### config.mk
export PLATFORM = ihp-sg13g2
export DESIGN_NAME = sprite_rom_arb
export DESIGN_NICKNAME = d
export VERILOG_FILES = /design/src/rtl/sprite_rom_arb.sv
export SDC_FILE = /design/constraint.sdc
export NUM_CORES = 1
export LEC_CHECK = 0
export BUFFER_PORTS_ARGS = -buffer_cell sg13g2_buf_2
export CAP_MARGIN = 30
export CELL_PAD_IN_SITES_DETAIL_PLACEMENT = 0
export CELL_PAD_IN_SITES_GLOBAL_PLACEMENT = 1
export CORE_UTILIZATION = 37
export DETAILED_ROUTE_END_ITERATION = 10
export PLACE_DENSITY_LB_ADDON = 0.08
export RECOVER_POWER = 25
export SLEW_MARGIN = 20
export SYNTH_ARGS = -nofsm -noshare
export SYNTH_HDL_FRONTEND = slang
export SYNTH_SLANG_ARGS = --single-unit
### constraint.sdc
create_clock -name clock -period 1.55 [get_ports clock]
set_input_delay 0.155 -clock clock [delete_from_list [all_inputs] [get_ports clock]]
set_output_delay 0.155 -clock clock [all_outputs]
set_load 0.01 [all_outputs]
### src/rtl/sprite_rom_arb.sv
// -----------------------------------------------------------------------------
// sprite_rom_arb
// Round-robin burst arbiter that shares one synchronous sprite bitmap ROM
// (1-cycle read latency) between NREQ requesters (tile renderer, player
// sprite, box sprites, HUD). Only one requester owns the ROM at a time. A
// grant lasts for at most BURST_MAX reads, which is one 20-pixel sprite row.
// Each pixel goes back to its owner one cycle after the ROM address is driven.
//
// Optional feature macro: SPRITE_KEY_EN
//   defined   : rtransp flags returned pixels equal to the transparent key KEY
//   undefined : rtransp is tied low and no compare logic is built
//
// Ports
//   clock        in   1        system clock, rising edge
//   reset_n      in   1        asynchronous active-low reset
//   req          in   NREQ     per-requester read request (level)
//   last         in   NREQ     final beat of the requester's burst
//   addr         in   NREQ*AW  per-requester address, slice i = addr[i*AW +: AW]
//   gnt          out  NREQ     one-hot, beat accepted this cycle (combinational)
//   rom_address  out  AW       ROM address port
//   rom_q        in   DW       ROM data, valid the cycle after the address
//   rdata        out  DW       returned pixel (= rom_q)
//   rvalid       out  NREQ     one-hot, registered; owner of rdata
//   rtransp      out  1        rdata equals KEY (feature dependent)
// -----------------------------------------------------------------------------
module sprite_rom_arb #(
   parameter int              NREQ      = 4,
   parameter int              AW        = 9,
   parameter int              DW        = 8,
   parameter int              BURST_MAX = 20,
   parameter logic [DW-1:0]   KEY       = 8'd255
) (
   input  logic                 clock,
   input  logic                 reset_n,
   input  logic [NREQ-1:0]      req,
   input  logic [NREQ-1:0]      last,
   input  logic [NREQ*AW-1:0]   addr,
   output logic [NREQ-1:0]      gnt,
   output logic [AW-1:0]        rom_address,
   input  logic [DW-1:0]        rom_q,
   output logic [DW-1:0]        rdata,
   output logic [NREQ-1:0]      rvalid,
   output logic                 rtransp
);

   localparam int IW = (NREQ > 1) ? $clog2(NREQ) : 1;
   localparam int CW = $clog2(BURST_MAX + 1);

   typedef enum logic [0:0] {
      ST_IDLE = 1'b0,
      ST_BUSY = 1'b1
   } state_t;

   state_t            r_state;
   logic [IW-1:0]     r_owner;
   logic [IW-1:0]     r_ptr;
   logic [CW-1:0]     r_beat_cnt;
   logic [AW-1:0]     r_last_addr;
   logic [NREQ-1:0]   r_rvalid;

   logic [NREQ-1:0]   w_owner_oh;
   logic [AW-1:0]     w_owner_addr;
   logic              w_beat;
   logic              w_last_beat;
   logic              w_full;
   logic              w_release;
   logic [IW-1:0]     w_start;
   logic [NREQ-1:0]   w_cand;
   logic [IW-1:0]     w_pick;

   // First set bit of v scanning start+1, start+2, ... wrapping; start itself last.
   function automatic logic [IW-1:0] f_pick(input logic [NREQ-1:0] v,
                                            input logic [IW-1:0]   start);
      logic [IW-1:0] w_sel;
      int            idx;
      w_sel = start;
      // Scan from the farthest offset down so the nearest requester wins.
      for (int i = NREQ; i >= 1; i--) begin
         idx = (int'(start) + i) % NREQ;
         if (v[idx]) begin
            w_sel = IW'(idx);
         end else begin
            w_sel = w_sel;
         end
      end
      return w_sel;
   endfunction

   // Owner decode, beat/release detection and candidate set for re-arbitration.
   always_comb begin
      w_owner_oh          = '0;
      w_owner_oh[r_owner] = 1'b1;
      w_owner_addr        = addr[int'(r_owner)*AW +: AW];
      w_beat              = 1'b0;
      w_last_beat         = 1'b0;
      w_full              = 1'b0;
      w_release           = 1'b0;
      w_start             = r_ptr;
      if (r_state == ST_BUSY) begin
         w_beat      = req[r_owner];
         w_last_beat = req[r_owner] & last[r_owner];
         w_full      = req[r_owner] & (r_beat_cnt == CW'(BURST_MAX - 1));
         // Release on last beat, on burst cap, or when the owner abandons.
         w_release   = ~req[r_owner] | w_last_beat | w_full;
         w_start     = r_owner;
      end else begin
         w_start     = r_ptr;
      end
      // A burst that just finished with 'last' does not compete again this cycle;
      // a capped burst still requesting does (lowest priority).
      if (w_last_beat) begin
         w_cand = req & ~w_owner_oh;
      end else begin
         w_cand = req;
      end
      w_pick = f_pick(w_cand, w_start);
   end

   // Grant and ROM address: beats move the address, idle cycles re-read the last one.
   always_comb begin
      if (w_beat) begin
         gnt         = w_owner_oh;
         rom_address = w_owner_addr;
      end else begin
         gnt         = '0;
         rom_address = r_last_addr;
      end
   end

   // Arbitration FSM, burst counter, address history and read-valid pipeline.
   always_ff @(posedge clock or negedge reset_n) begin
      if (!reset_n) begin
         r_state     <= ST_IDLE;
         r_owner     <= '0;
         r_ptr       <= IW'(NREQ - 1);
         r_beat_cnt  <= '0;
         r_last_addr <= '0;
         r_rvalid    <= '0;
      end else begin
         r_rvalid <= gnt;
         case (r_state)
            ST_IDLE: begin
               if (|req) begin
                  r_state    <= ST_BUSY;
                  r_owner    <= w_pick;
                  r_ptr      <= w_pick;
                  r_beat_cnt <= '0;
               end else begin
                  r_state    <= ST_IDLE;
               end
            end
            ST_BUSY: begin
               if (w_beat) begin
                  r_last_addr <= w_owner_addr;
               end
               if (w_release) begin
                  r_beat_cnt <= '0;
                  // Hand over directly to the next requester, no idle bubble.
                  if (|w_cand) begin
                     r_state <= ST_BUSY;
                     r_owner <= w_pick;
                     r_ptr   <= w_pick;
                  end else begin
                     r_state <= ST_IDLE;
                  end
               end else if (w_beat) begin
                  r_beat_cnt <= r_beat_cnt + CW'(1);
               end
            end
            default: begin
               r_state <= ST_IDLE;
            end
         endcase
      end
   end

   assign rvalid = r_rvalid;
   assign rdata  = rom_q;

`ifdef SPRITE_KEY_EN
   // Transparency flag for the compositor, only meaningful with valid data.
   assign rtransp = (|r_rvalid) & (rom_q == KEY);
`else
   logic w_unused_key;
   assign w_unused_key = ^KEY;
   assign rtransp      = 1'b0;
`endif

endmodule

---- Word-level counts from Yosys, hierarchy flattened ----
Index checks and enable logic that the tools add are counted.
word-level totals
  flip-flop bits (word level) ............. 23
  input port bits ......................... 54
  word-level logic and storage cells ...... 86
cells by class
  add/sub/neg operators ................... 5
  $mul .................................... 1
  magnitude comparators ................... 6
  eq/ne operators ......................... 5
  shift-type cells ........................ 1
  muxes and demuxes ....................... 41
  bitwise logic cells ..................... 12
  reductions and logical operators ........ 9
operators with widths
  kind                 number
  $shiftx 36x7->9      1
  $mux 1               17
  $lt 3x4->1 const B   4
  $mux 2               8
  $mux 5               3
  $bmux 1 s2           6
  $pmux 5 s2           1
  $mux 9               1
  $mux 4               2
  $reduce_or 2->1      4
  $reduce_or 4->1      2
  $mul 2x4->6 const B  1
  $add 5x1->5 const B  1
  $eq 5x5->1 const B   1
  $add 2x1->2 const B  2
  $add 2x2->2 const B  2
  $and 1x1->1 const A  4
  $and 4x4->4          1
  $ne 2x1->1 const B   2
  $not 4->4            1
  $pmux 2 s2           1
  $lt 2x3->1 const B   1
  $ne 3x1->1 const B   1
  $reduce_and 3->1     1
  other kinds (9)      12

---- Depth between registers and ports, before layout ----
Gate-level depths: netlist of run 1.
  depth after elaboration ................. 17
  gate-level depth with buffers ........... 7

---- Worst setup path after synthesis of run 1 ----
No wires, ideal clock.
  path kind ............................... register to output
  start ................................... register r_owner[0]
  end ..................................... output rom_address[0]
  arrival time ............................ 1.019 ns
  data required time ...................... 1.395 ns
  setup slack ............................. 0.376 ns
  stages on the path, launching flop included .. 7
  path buffers ............................ 3
  cell sequence ........................... dfrbpq_1 -> buf_8 -> mux4_1 -> nand2_2 -> buf_2 -> buf_2 -> mux2_1
between the ends
  cells in the longest elaborated chain, start to end .. 4
  elaborated cells between the ends (all ways) .. 6
ends and longest elaborated chain
  item                                                 line  RTL
  start: declaration                                   55    logic [IW-1:0] r_owner;
  start signal: assignment                             145   r_owner <= w_pick;
  start signal: assignment                             161   r_owner <= w_pick;
  branches (longest 3 deep; another with $mul 2x4->6)  --
  $mux 9 *                                             --
  end: declaration                                     39    output logic [AW-1:0] rom_address,
Mark *: on every way between the ends. The select of a mux whose other input is x is not followed.

---- Worst setup path after layout of run 1 ----
  start ................................... register r_owner[0]
  end ..................................... output rom_address[6]
The elaborated chain is that of the path after synthesis.

==> metrics.txt, run 1 <==
# TYPE chip_impl_metric gauge
chip_impl_metric{name="yosysTopAreaCellShare",unit=""} 0.416
chip_impl_info{name="worstReg2RegStart",value="r_owner[0]$_DFFE_PN0P_"} 1
chip_impl_metric{name="r2r_worst_path_depth",unit=""} 5
chip_impl_metric{name="path_depth",unit=""} 5
chip_impl_metric{name="hold_viol_final",unit=""} 0
chip_impl_metric{name="detailedRoute.firstIterationViolations",unit=""} 59
chip_impl_metric{name="cts_num_sinks",unit=""} 23
chip_impl_metric{name="drt.antenna.violating_nets",unit=""} 0
chip_impl_info{name="hold_path_class",value="input pin to register"} 1
chip_impl_metric{name="total_routing_usage_reported_by_global_routing",unit=""} 0.0598
chip_impl_info{name="cpMaxStageDelayCell",value="sg13g2_dfrbpq_1"} 1
chip_impl_metric{name="post_cts_hold_buffer_count",unit=""} 0
chip_impl_info{name="top_area_cells_in_the_synthesized_netlist",value="sg13g2_dfrbpq_1, sg13g2_mux4_1, sg13g2_mux2_1"} 1
chip_impl_metric{name="timing.setup.tns",unit="ns"} 0
chip_impl_metric{name="worst_path_largest_cell_delay",unit="ns"} 0.27
chip_impl_metric{name="detailedRoute.firstPassIterationCount",unit=""} 4
chip_impl_metric{name="yosysWarnings",unit=""} 1
chip_impl_metric{name="final.fill_count",unit=""} 424
chip_impl_metric{name="clock_path_buffers",unit=""} 2
chip_impl_metric{name="worst-endpoint-arrival",unit="ns"} 1.31
chip_impl_metric{name="design_area",unit="um^2"} 3280
chip_impl_info{name="most_repeated_cell_in_the_gate_level_netlist_after_synthesis",value="sg13g2_dfrbpq_1"} 1
chip_impl_info{name="critical_path.reg2reg.endpoint",value="r_last_addr[6]$_DFFE_PN0P_"} 1
chip_impl_metric{name="timing.final.crit_share",unit=""} 0.942
chip_impl_metric{name="area_growth",unit="%"} 21.3
chip_impl_metric{name="die_h",unit="um"} 121
chip_impl_metric{name="num_tap_cells",unit=""} 0
chip_impl_metric{name="worstHoldPathCells",unit=""} 3
chip_impl_metric{name="effective_utilization_at_floorplan",unit=""} 0.383
chip_impl_info{name="rsz_0062_raised_after_global_routing",value="no"} 1
chip_impl_info{name="cp_cell_instances",value="mux4_1 > nand2_2 > buf_1 > mux2_1 > buf_2"} 1
chip_impl_metric{name="yosys_register_bits",unit=""} 23
chip_impl_metric{name="vdd_drop_max",unit="V"} 0.00627
chip_impl_metric{name="finalWirelength",unit="mm"} 6.25
chip_impl_metric{name="cp_data_required_time",unit="ns"} 1.39
chip_impl_info{name="type_of_the_worst_setup_path",value="register to output port"} 1
chip_impl_metric{name="drive_above_1_share",unit=""} 0.354
chip_impl_metric{name="power.density",unit="nW/um^2"} 876
chip_impl_metric{name="fanout_violations",unit=""} 0
chip_impl_metric{name="drv_cap",unit=""} 0
chip_impl_metric{name="achievable-frequency",unit="MHz"} 685
chip_impl_info{name="timing.critical_path.max_delay_family",value="multiplexers"} 1
chip_impl_metric{name="remaining_drc_errors",unit=""} 0
chip_impl_info{name="dominantRegCellSynth",value="sg13g2_dfrbpq_1"} 1
chip_impl_metric{name="grt_antenna_before_repair",unit=""} 0
chip_impl_metric{name="relSlewSlack",unit=""} 0.876
chip_impl_metric{name="holdWs",unit="ns"} 0.176
chip_impl_metric{name="die_w",unit="um"} 121
chip_impl_metric{name="number_of_buffers_inserted_during_clock_tree_synthesis",unit=""} 5
chip_impl_metric{name="cellLeakagePower",unit="nW"} 254
chip_impl_metric{name="grt_first_pass_wirelength",unit="mm"} 9.36
chip_impl_metric{name="n_antenna_cell",unit=""} 0
chip_impl_metric{name="cts_setup_buffers",unit=""} 0
chip_impl_metric{name="critPathBufInv",unit=""} 2
chip_impl_info{name="worstSetupStartpoint",value="r_owner[0]$_DFFE_PN0P_"} 1
chip_impl_metric{name="insertion_delay",unit="ns"} 0.19
chip_impl_metric{name="place.detailed.hpwl",unit="mm"} 5.32
chip_impl_metric{name="syn_area_per_cell",unit="um^2"} 19.2
chip_impl_metric{name="postSynthCellCount",unit=""} 141
chip_impl_metric{name="synth.net_count",unit=""} 195
chip_impl_info{name="clock_tree.root_cell",value="sg13g2_buf_4"} 1
chip_impl_metric{name="route.vias.total",unit=""} 1233
chip_impl_info{name="critPathLaunchType",value="register"} 1
chip_impl_metric{name="grt-ovfl-total",unit=""} 0
chip_impl_metric{name="grt_pass1_vias",unit=""} 1352
chip_impl_metric{name="slew_viol_final",unit=""} 0
chip_impl_metric{name="placed_cell_area",unit="um^2"} 3200
chip_impl_metric{name="numPortBuffers",unit=""} 62
chip_impl_metric{name="setup-violations-final",unit=""} 0
chip_impl_metric{name="mappedNetlistArea",unit="um^2"} 2710
chip_impl_metric{name="timing.final.crit_period",unit="ns"} 1.46
chip_impl_info{name="worstSetupEndpointType",value="output port"} 1
chip_impl_metric{name="dieArea",unit="um^2"} 14500
chip_impl_metric{name="seq_area_frac_synth",unit=""} 0.416
chip_impl_info{name="yosys-top-cells-count",value="sg13g2_dfrbpq_1, sg13g2_mux2_1, sg13g2_buf_1, sg13g2_mux4_1"} 1
chip_impl_metric{name="maximum_fanout_along_the_worst_path",unit=""} 8
chip_impl_metric{name="clock_skew",unit="ns"} 0.00411
chip_impl_metric{name="number_of_vias_per_cell",unit=""} 5.99
chip_impl_info{name="synthDominantAreaCellType",value="sg13g2_dfrbpq_1"} 1
chip_impl_metric{name="detailroute.wirelength.metal3",unit="mm"} 2.83
chip_impl_metric{name="metal4_wirelength",unit="um"} 65
chip_impl_metric{name="grt_start_max_net_pins",unit=""} 9
chip_impl_info{name="cts_tree",value="built"} 1
chip_impl_metric{name="metal2Wirelength",unit="mm"} 3.35
chip_impl_metric{name="post_layout_net_count",unit=""} 261
chip_impl_metric{name="core-area",unit="um^2"} 7070
chip_impl_metric{name="floorplan.io_pins",unit=""} 80
chip_impl_metric{name="cts.reportedPaths.clkPinSlew",unit="ns"} 0.05
chip_impl_metric{name="reg2reg_setup_slack",unit="ns"} 0.26
chip_impl_metric{name="synth.distinct_cells",unit=""} 26
chip_impl_info{name="run_status",value="completed"} 1
chip_impl_metric{name="gp_congestion",unit=""} 0.486
chip_impl_metric{name="routed_wire_length_per_instance",unit="um"} 30.3
chip_impl_metric{name="max_slew.worst_pin.slew",unit="ns"} 0.310
chip_impl_metric{name="row_count",unit=""} 22
chip_impl_info{name="crit_path_end",value="rom_address[6]"} 1
chip_impl_metric{name="clock_tree.htree_level_count",unit=""} 2
per-stage QoR:
step                setup slack (ns)  power [mW]   util  instances
global route                 0.00430        3.04  0.465        206
CTS                           0.0548        2.89  0.465        206
finish                        0.0895        2.88  0.465        206
global placement               0.295        2.62  0.454        200
detailed placement             0.265        2.64  0.454        200
floorplan                      0.376        2.28      -        141
how the worst min path moves through the flow:
| stage | slack, ns | to | start |
|---|---|---|---|
| global placement | 0.28 | r_ptr[1]$_DFFE_PN1P_ | r_ptr[1]$_DFFE_PN1P_ |
| floorplan | 0.25 | r_beat_cnt[0]$_DFFE_PN0P_ | reset_n |
| global route | 0.18 | rvalid[1]$_DFF_PN0_ | req[1] |
| detailed placement | 0.29 | r_ptr[1]$_DFFE_PN1P_ | r_ptr[1]$_DFFE_PN1P_ |
| finish | 0.18 | rvalid[1]$_DFF_PN0_ | req[1] |
| CTS | 0.17 | rvalid[1]$_DFF_PN0_ | req[1] |
sequential cells by signal, summed over array words and instances (netlist names):
| name | cells |
|---|---|
| r_beat_cnt | 5 |
| r_last_addr | 9 |
| r_owner | 2 |
| r_ptr | 2 |
| r_state | 1 |
| rvalid | 4 |
power by group:
part,switching (mW),internal (mW)
logic,0.600,0.812
registers,0.0988,1.12
clock network,0.126,0.121
final cells by class:
class                   instances  area [um^2]  area share
flip-flops and latches         23         1130       0.343
tie cells                       1         7.26     0.00221
clock inverters                 1         5.44     0.00166
repair buffers                 75          659       0.201
multi-input cells              91         1360       0.414
clock buffers                   5         72.6      0.0221
inverters                      10         54.4      0.0166
layout by cell type (no fill, tap or decap), drive strengths merged:
cell	Yosys	final
dfrbpq	23	23
a22oi	2	2
inv	10	11
o21ai	10	10
tielo	1	1
a21o	4	4
nand2b	2	2
and2	2	2
mux2	19	19
nand2	10	10
nor2b	3	3
nor2	4	4
a21oi	7	7
nor4	4	4
buf	16	80
nand4	4	4
nor3	8	8
or2	1	1
mux4	11	11
worst register-to-register path, delay by kind of cell, from the launching register on:
kind	cells	stage delay [ns]
flops	1	0.27
mux	2	0.46
buf+inv	2	0.38
simple gates	1	0.07
kinds of logic after synthesis:
family,share of synthesized area
mux,0.282
flops,0.416
buf+inv,0.0791
compound gates,0.0844
simple gates,0.135
other cells,0.00268
layer usage:
metal   up-vias  global-route usage  part of all wire
Metal4        0            0.000330             0.010
Metal5        -                   0                 0
Metal3       16              0.0945              0.45
Metal2      554               0.151              0.54
Metal1      663                   -                 -
timing repair:
item	CTS	global route
endpoints found under the setup margin	0	6
resized for setup	0	2
endpoints found under the hold margin	0	0
No activity file was read; power rests on OpenSTA's default activity.
==> run 2, diff against run 1 <==
CELL_PAD_IN_SITES_DETAIL_PLACEMENT = default   (was 0)
CELL_PAD_IN_SITES_GLOBAL_PLACEMENT = default   (was 1)
CORE_UTILIZATION = 47   (was 37)
clock period = 1.35 ns   (was 1.55 ns; I/O delays follow)
==> metrics.txt, run 2 (synthesis gave the netlist of run 1 again) <==
# TYPE chip_impl_metric gauge
chip_impl_metric{name="num_tap_cells",unit=""} 0
chip_impl_metric{name="detailroute.wirelength.metal3",unit="mm"} 2.57
chip_impl_metric{name="p_comb_frac",unit=""} 0.508
chip_impl_metric{name="route.vias.total",unit=""} 1222
chip_impl_metric{name="grt_first_pass_wirelength",unit="mm"} 8.98
chip_impl_metric{name="effective_utilization_at_floorplan",unit=""} 0.500
chip_impl_metric{name="clock_skew",unit="ns"} 0.00315
chip_impl_metric{name="grt-ovfl-total",unit=""} 0
chip_impl_metric{name="dieArea",unit="um^2"} 12300
chip_impl_metric{name="maximum_fanout_along_the_worst_path",unit=""} 8
chip_impl_info{name="hold_path_class",value="input pin to register"} 1
chip_impl_metric{name="row_count",unit=""} 19
chip_impl_metric{name="worstHoldPathCells",unit=""} 3
chip_impl_metric{name="drive_above_1_share",unit=""} 0.377
chip_impl_metric{name="floorplan.io_pins",unit=""} 80
chip_impl_metric{name="max_slew.worst_pin.slew",unit="ns"} 0.315
chip_impl_metric{name="clock_path_buffers",unit=""} 2
chip_impl_metric{name="die_w",unit="um"} 111
chip_impl_metric{name="area_growth",unit="%"} 24.9
chip_impl_metric{name="relSlewSlack",unit=""} 0.874
chip_impl_metric{name="remaining_drc_errors",unit=""} 0
chip_impl_metric{name="n_antenna_cell",unit=""} 0
chip_impl_metric{name="post-place-ws",unit="ns"} 0.0588
chip_impl_metric{name="drt.antenna.violating_nets",unit=""} 0
chip_impl_metric{name="vdd_drop_max",unit="V"} 0.00872
chip_impl_metric{name="metal2Wirelength",unit="mm"} 3.27
chip_impl_metric{name="cellLeakagePower",unit="nW"} 145
chip_impl_metric{name="detailedRoute.firstIterationViolations",unit=""} 45
chip_impl_metric{name="grt_pass1_vias",unit=""} 1367
chip_impl_metric{name="gp_congestion",unit=""} 0.507
chip_impl_info{name="clock_tree.root_cell",value="sg13g2_buf_4"} 1
chip_impl_metric{name="place.detailed.hpwl",unit="mm"} 4.94
chip_impl_info{name="cts_tree",value="built"} 1
chip_impl_info{name="registers.top_by_ff_count",value="r_last_addr"} 1
chip_impl_metric{name="p_switching",unit="mW"} 0.951
chip_impl_metric{name="swShare",unit=""} 0.279
chip_impl_metric{name="numPortBuffers",unit=""} 62
chip_impl_metric{name="detailedRoute.firstPassIterationCount",unit=""} 4
chip_impl_metric{name="number_of_buffers_inserted_during_clock_tree_synthesis",unit=""} 5
chip_impl_metric{name="p_seq_frac",unit=""} 0.408
chip_impl_metric{name="cp_data_required_time",unit="ns"} 1.22
chip_impl_metric{name="fin_ws",unit="ns"} 0.0681
chip_impl_metric{name="final.fill_count",unit=""} 296
chip_impl_metric{name="design_area",unit="um^2"} 3380
chip_impl_metric{name="power.density",unit="nW/um^2"} 1010
chip_impl_metric{name="post_cts_hold_buffer_count",unit=""} 0
chip_impl_metric{name="achievable-frequency",unit="MHz"} 780
chip_impl_metric{name="placed_cell_area",unit="um^2"} 3240
chip_impl_metric{name="post_layout_net_count",unit=""} 267
chip_impl_metric{name="timing.setup.tns",unit="ns"} 0
chip_impl_metric{name="metal4_wirelength",unit="um"} 45
chip_impl_metric{name="fin_total_pwr",unit="mW"} 3.41
chip_impl_metric{name="largest_register_ff_count",unit=""} 9
chip_impl_metric{name="grt_antenna_before_repair",unit=""} 0
chip_impl_info{name="rsz_0062_raised_after_global_routing",value="no"} 1
chip_impl_metric{name="drv_cap",unit=""} 0
chip_impl_metric{name="fanout_violations",unit=""} 0
chip_impl_metric{name="cts_num_sinks",unit=""} 23
chip_impl_metric{name="setup-violations-final",unit=""} 0
chip_impl_metric{name="holdWs",unit="ns"} 0.150
chip_impl_info{name="critPathLaunchType",value="register"} 1
chip_impl_info{name="type_of_the_worst_setup_path",value="register to output port"} 1
chip_impl_metric{name="hold_viol_final",unit=""} 0
chip_impl_metric{name="routed_wire_length_per_instance",unit="um"} 27.7
chip_impl_info{name="mostFrequentLayoutCell",value="sg13g2_buf_2"} 1
chip_impl_metric{name="clock_power_share",unit=""} 0.084
chip_impl_metric{name="insertion_delay",unit="ns"} 0.19
chip_impl_metric{name="timing.final.crit_share",unit=""} 0.950
chip_impl_metric{name="r2r_worst_path_depth",unit=""} 8
chip_impl_metric{name="slew_viol_final",unit=""} 0
chip_impl_metric{name="number_of_vias_per_cell",unit=""} 5.76
chip_impl_metric{name="cts.reportedPaths.clkPinSlew",unit="ns"} 0.05
chip_impl_info{name="worstSetupEndpointType",value="output port"} 1
chip_impl_info{name="layout.cells.most_common_list",value="sg13g2_buf_2, sg13g2_dfrbpq_1, sg13g2_mux2_1"} 1
chip_impl_metric{name="core-area",unit="um^2"} 5410
chip_impl_info{name="run_status",value="completed"} 1
chip_impl_metric{name="die_h",unit="um"} 111
chip_impl_metric{name="finalWirelength",unit="mm"} 5.88
chip_impl_metric{name="grt_start_max_net_pins",unit=""} 9
chip_impl_metric{name="final-instance-count-excl-fill",unit=""} 212
chip_impl_metric{name="power.internal",unit="mW"} 2.46
chip_impl_metric{name="total_routing_usage_reported_by_global_routing",unit=""} 0.0671
chip_impl_metric{name="placed_cells_incl_taps",unit=""} 203
chip_impl_metric{name="finish.utilization",unit=""} 0.625
chip_impl_metric{name="worst-endpoint-arrival",unit="ns"} 1.15
chip_impl_metric{name="clock_tree.htree_level_count",unit=""} 2
chip_impl_metric{name="timing.final.crit_period",unit="ns"} 1.28
-- run 2: cell count changes in the layout (fill, tap and decap cells not counted), sizes merged --
cell and delta:
buf +6
-- run 2: area by class of cell --
type                       count  area [um^2]  share of cell area
clock buffer                   5         72.6              0.0215
clock inverter                 1         5.44             0.00161
inverter                      10         54.4              0.0161
multi-input combinational     91         1360               0.403
sequential                    23         1130               0.334
tie                            1         7.26             0.00215
timing repair buffer          81          749               0.222
-- run 2: worst paths after layout --
path                            slack (ns)                          to              startpoint
worst max register to register        0.11      r_owner[1]$_DFFE_PN0P_  r_owner[0]$_DFFE_PN0P_
max in group asynchronous             0.83  r_last_addr[6]$_DFFE_PN0P_                 reset_n
worst min-delay path                  0.15         rvalid[1]$_DFF_PN0_                  req[1]
worst max-delay path                  0.07              rom_address[4]  r_owner[0]$_DFFE_PN0P_
worst min register to register        0.30        r_ptr[1]$_DFFE_PN1P_    r_ptr[1]$_DFFE_PN1P_
min in group asynchronous             0.23         rvalid[3]$_DFF_PN0_                 reset_n
-- run 2: power groups by stage --
| stage | Sequential [mW] | Combinational [mW] | Clock, mW |
|---|---|---|---|
| floorplan | 1.36 | 1.25 | 0 |
| global placement | 1.40 | 1.61 | 0 |
| detailed placement | 1.41 | 1.63 | 0 |
| CTS | 1.39 | 1.69 | 0.291 |
| global route | 1.41 | 1.87 | 0.323 |
| finish | 1.39 | 1.73 | 0.285 |
-- run 2: critical path: stages (launching register included) --
cell and delay, ns:
sg13g2_dfrbpq_2 0.21, sg13g2_mux4_1 0.24, sg13g2_nand2_2 0.06, sg13g2_buf_8 0.09, sg13g2_buf_4 0.10, sg13g2_mux2_1 0.16, sg13g2_buf_2 0.09
-- run 2: per-layer routing --
layer | part of all wire | GRT usage | vias to the layer above
Metal1 | - | - | 673
Metal5 | 0 | 0 | -
Metal2 | 0.56 | 0.170 | 535
Metal3 | 0.44 | 0.106 | 14
Metal4 | 0.0077 | 0.000393 | 0
-- run 2: timing repair --
| item | in CTS | in global routing |
|---|---|---|
| setup endpoints to repair | 9 | 12 |
| hold endpoints to repair | 0 | 0 |
| gates resized for setup | 5 | 7 |
| setup buffers | 2 | 1 |
==> run 3, diff against run 2 <==
--- a/config.mk
+++ b/config.mk
@@ -9,3 +9,5 @@
 export CAP_MARGIN = 30
-export CORE_UTILIZATION = 47
+export CELL_PAD_IN_SITES_DETAIL_PLACEMENT = 0
+export CELL_PAD_IN_SITES_GLOBAL_PLACEMENT = 1
+export CORE_UTILIZATION = 37
 export DETAILED_ROUTE_END_ITERATION = 10
==> constraint.sdc (replaced) <==
create_clock -name clock -period 1.35 [get_ports clock]
set_input_delay 0.2025 -clock clock [delete_from_list [all_inputs] [get_ports clock]]
set_output_delay 0.2025 -clock clock [all_outputs]
set_load 0.01 [all_outputs]
==> metrics.txt, run 3 (synthesis gave the netlist of run 1 again) <==
# TYPE chip_impl_metric gauge
chip_impl_metric{name="max_slew.worst_pin.slew",unit="ns"} 0.285
chip_impl_info{name="critPathLaunchType",value="register"} 1
chip_impl_metric{name="clock_skew",unit="ns"} 0.00249
chip_impl_metric{name="hold_viol_final",unit=""} 0
chip_impl_metric{name="timing.final.crit_share",unit=""} 0.967
chip_impl_info{name="worstSetupStartpoint",value="r_owner[0]$_DFFE_PN0P_"} 1
chip_impl_metric{name="clock_path_buffers",unit=""} 2
chip_impl_info{name="run_status",value="completed"} 1
chip_impl_metric{name="total_routing_usage_reported_by_global_routing",unit=""} 0.0591
chip_impl_metric{name="remaining_drc_errors",unit=""} 0
chip_impl_metric{name="num_tap_cells",unit=""} 0
chip_impl_metric{name="fanout_violations",unit=""} 0
chip_impl_info{name="rsz_0062_raised_after_global_routing",value="yes"} 1
chip_impl_info{name="dr.max_layer_used",value="Metal4"} 1
chip_impl_metric{name="floorplan.io_pins",unit=""} 80
chip_impl_info{name="cts_tree",value="built"} 1
chip_impl_metric{name="cellLeakagePower",unit="nW"} 249
chip_impl_metric{name="grt_start_max_net_pins",unit=""} 9
chip_impl_metric{name="row_count",unit=""} 22
chip_impl_metric{name="reg2reg_setup_slack",unit="ns"} 0.06
chip_impl_metric{name="die_w",unit="um"} 121
chip_impl_info{name="type_of_the_worst_setup_path",value="register to output port"} 1
chip_impl_metric{name="metal4_wirelength",unit="um"} 82
chip_impl_metric{name="worst-endpoint-arrival",unit="ns"} 1.10
chip_impl_metric{name="relSlewSlack",unit=""} 0.886
chip_impl_metric{name="numPortBuffers",unit=""} 62
chip_impl_metric{name="core-area",unit="um^2"} 7070
chip_impl_metric{name="area_growth",unit="%"} 25.1
chip_impl_metric{name="number_of_buffers_inserted_during_clock_tree_synthesis",unit=""} 5
chip_impl_info{name="critical_path.reg2reg.endpoint",value="r_owner[1]$_DFFE_PN0P_"} 1
chip_impl_metric{name="cts.reportedPaths.clkPinSlew",unit="ns"} 0.04
chip_impl_info{name="registers.top_by_ff_count",value="r_last_addr"} 1
chip_impl_metric{name="number_of_vias_per_cell",unit=""} 5.91
chip_impl_metric{name="timing.setup.tns",unit="ns"} 0
chip_impl_metric{name="maximum_fanout_along_the_worst_path",unit=""} 5
chip_impl_metric{name="grt_antenna_before_repair",unit=""} 0
chip_impl_metric{name="routed_wire_length_per_instance",unit="um"} 29.1
chip_impl_metric{name="finalWirelength",unit="mm"} 6.18
chip_impl_metric{name="place.detailed.hpwl",unit="mm"} 5.25
chip_impl_metric{name="power.density",unit="nW/um^2"} 1010
chip_impl_metric{name="grt_pass1_vias",unit=""} 1351
chip_impl_metric{name="n_antenna_cell",unit=""} 0
chip_impl_metric{name="r2r_worst_path_depth",unit=""} 7
chip_impl_metric{name="grt_first_pass_wirelength",unit="mm"} 9.28
chip_impl_metric{name="vdd_drop_max",unit="V"} 0.00778
chip_impl_metric{name="post_layout_net_count",unit=""} 267
chip_impl_info{name="worstSetupEndpointType",value="output port"} 1
chip_impl_metric{name="detailedRoute.firstIterationViolations",unit=""} 117
chip_impl_metric{name="drv_cap",unit=""} 0
chip_impl_metric{name="metal2Wirelength",unit="mm"} 3.33
chip_impl_metric{name="drive_above_1_share",unit=""} 0.387
chip_impl_metric{name="grt-ovfl-total",unit=""} 0
chip_impl_metric{name="design_area",unit="um^2"} 3390
chip_impl_metric{name="placed_cell_area",unit="um^2"} 3210
chip_impl_metric{name="gp_congestion",unit=""} 0.472
chip_impl_metric{name="dieArea",unit="um^2"} 14500
chip_impl_metric{name="detailroute.wirelength.metal3",unit="mm"} 2.77
chip_impl_metric{name="clock_tree.htree_level_count",unit=""} 2
chip_impl_metric{name="die_h",unit="um"} 121
chip_impl_metric{name="setup-violations-final",unit=""} 0
chip_impl_metric{name="insertion_delay",unit="ns"} 0.19
chip_impl_metric{name="cts_num_sinks",unit=""} 23
chip_impl_info{name="worstReg2RegStart",value="r_owner[0]$_DFFE_PN0P_"} 1
chip_impl_metric{name="cp_data_required_time",unit="ns"} 1.15
chip_impl_info{name="clock_tree.root_cell",value="sg13g2_buf_4"} 1
chip_impl_metric{name="worstHoldPathCells",unit=""} 3
chip_impl_info{name="layout.cells.most_common_list",value="sg13g2_buf_2, sg13g2_dfrbpq_1, sg13g2_mux2_1"} 1
chip_impl_info{name="hold_path_class",value="input pin to register"} 1
chip_impl_metric{name="drt.antenna.violating_nets",unit=""} 0
chip_impl_metric{name="detailedRoute.firstPassIterationCount",unit=""} 4
chip_impl_metric{name="timing.final.crit_period",unit="ns"} 1.31
chip_impl_metric{name="route.vias.total",unit=""} 1253
chip_impl_info{name="hold_path.startpoint",value="req[1]"} 1
chip_impl_info{name="hold-path-endpoint",value="rvalid[1]$_DFF_PN0_"} 1
chip_impl_metric{name="post_cts_hold_buffer_count",unit=""} 0
chip_impl_info{name="mostFrequentLayoutCell",value="sg13g2_buf_2"} 1
chip_impl_metric{name="effective_utilization_at_floorplan",unit=""} 0.383
chip_impl_metric{name="achievable-frequency",unit="MHz"} 766
chip_impl_metric{name="finish.utilization",unit=""} 0.479
chip_impl_metric{name="slew_viol_final",unit=""} 0
chip_impl_metric{name="largest_register_ff_count",unit=""} 9
## run 3: cell types whose count changed in the layout (fill, tap and decap cells not counted)
cell            change
sg13g2_nor2b_2      +1
sg13g2_buf_2        +2
sg13g2_nand2_2      -1
sg13g2_nand2_1      +1
sg13g2_buf_1        -2
sg13g2_nor2b_1      -1
## run 3: per-stage QoR
step / cells / hold slack (ns) / total power [mW] / worst slack [ns]
after floorplan: 141 / 0.271 / 2.62 / 0.128
after global placement: 201 / 0.293 / 3.01 / 0.0569
after detailed placement: 201 / 0.301 / 3.03 / 0.0291
after CTS: 209 / 0.221 / 3.41 / 0.0178
after global routing: 212 / 0.220 / 3.63 / -0.0287
final: 212 / 0.224 / 3.42 / 0.0440
## run 3: what timing repair did
action,in CTS,in global routing
endpoints found under the setup margin,9,13
pin swaps,0,1
gates resized for setup,11,4
setup buffers,2,3
## run 3: worst max path at each step
| stage | depth (start not counted) | slack [ns] | end |
|---|---|---|---|
| floorplan | 6 | 0.13 | rom_address[0] |
| finish | 5 | 0.04 | rom_address[7] |
| global route | 5 | -0.03 | rom_address[7] |
| CTS | 8 | 0.02 | r_beat_cnt[3]$_DFFE_PN0P_ |
| detailed placement | 7 | 0.03 | r_beat_cnt[3]$_DFFE_PN0P_ |
| global placement | 7 | 0.06 | r_beat_cnt[3]$_DFFE_PN0P_ |
## run 3: area by class of cell
type                            count  area (um^2)
Sequential cell                    23         1130
Fill cell                         428         3680
Clock inverter                      1         5.44
Timing Repair Buffer               81          753
Inverter                           10         54.4
Clock buffer                        5         72.6
Tie cell                            1         7.26
Multi-Input combinational cell     91         1360
## run 3: power breakdown
part	switching [mW]	internal, mW
logic	0.700	1.04
registers	0.113	1.29
clock network	0.145	0.139
total	0.958	2.46
## run 3: critical path, cell delays in order (launching register included)
cell             delay [ns]
sg13g2_dfrbpq_2        0.22
sg13g2_mux4_1          0.24
sg13g2_nand2_2         0.09
sg13g2_buf_2           0.12
sg13g2_mux2_1          0.16
sg13g2_buf_2           0.09
## run 3: per-layer routing
metal,GRT usage,vias up
Metal1,-,677
Metal4,0.000330,0
Metal3,0.0923,21
Metal2,0.151,555
Metal5,0,-
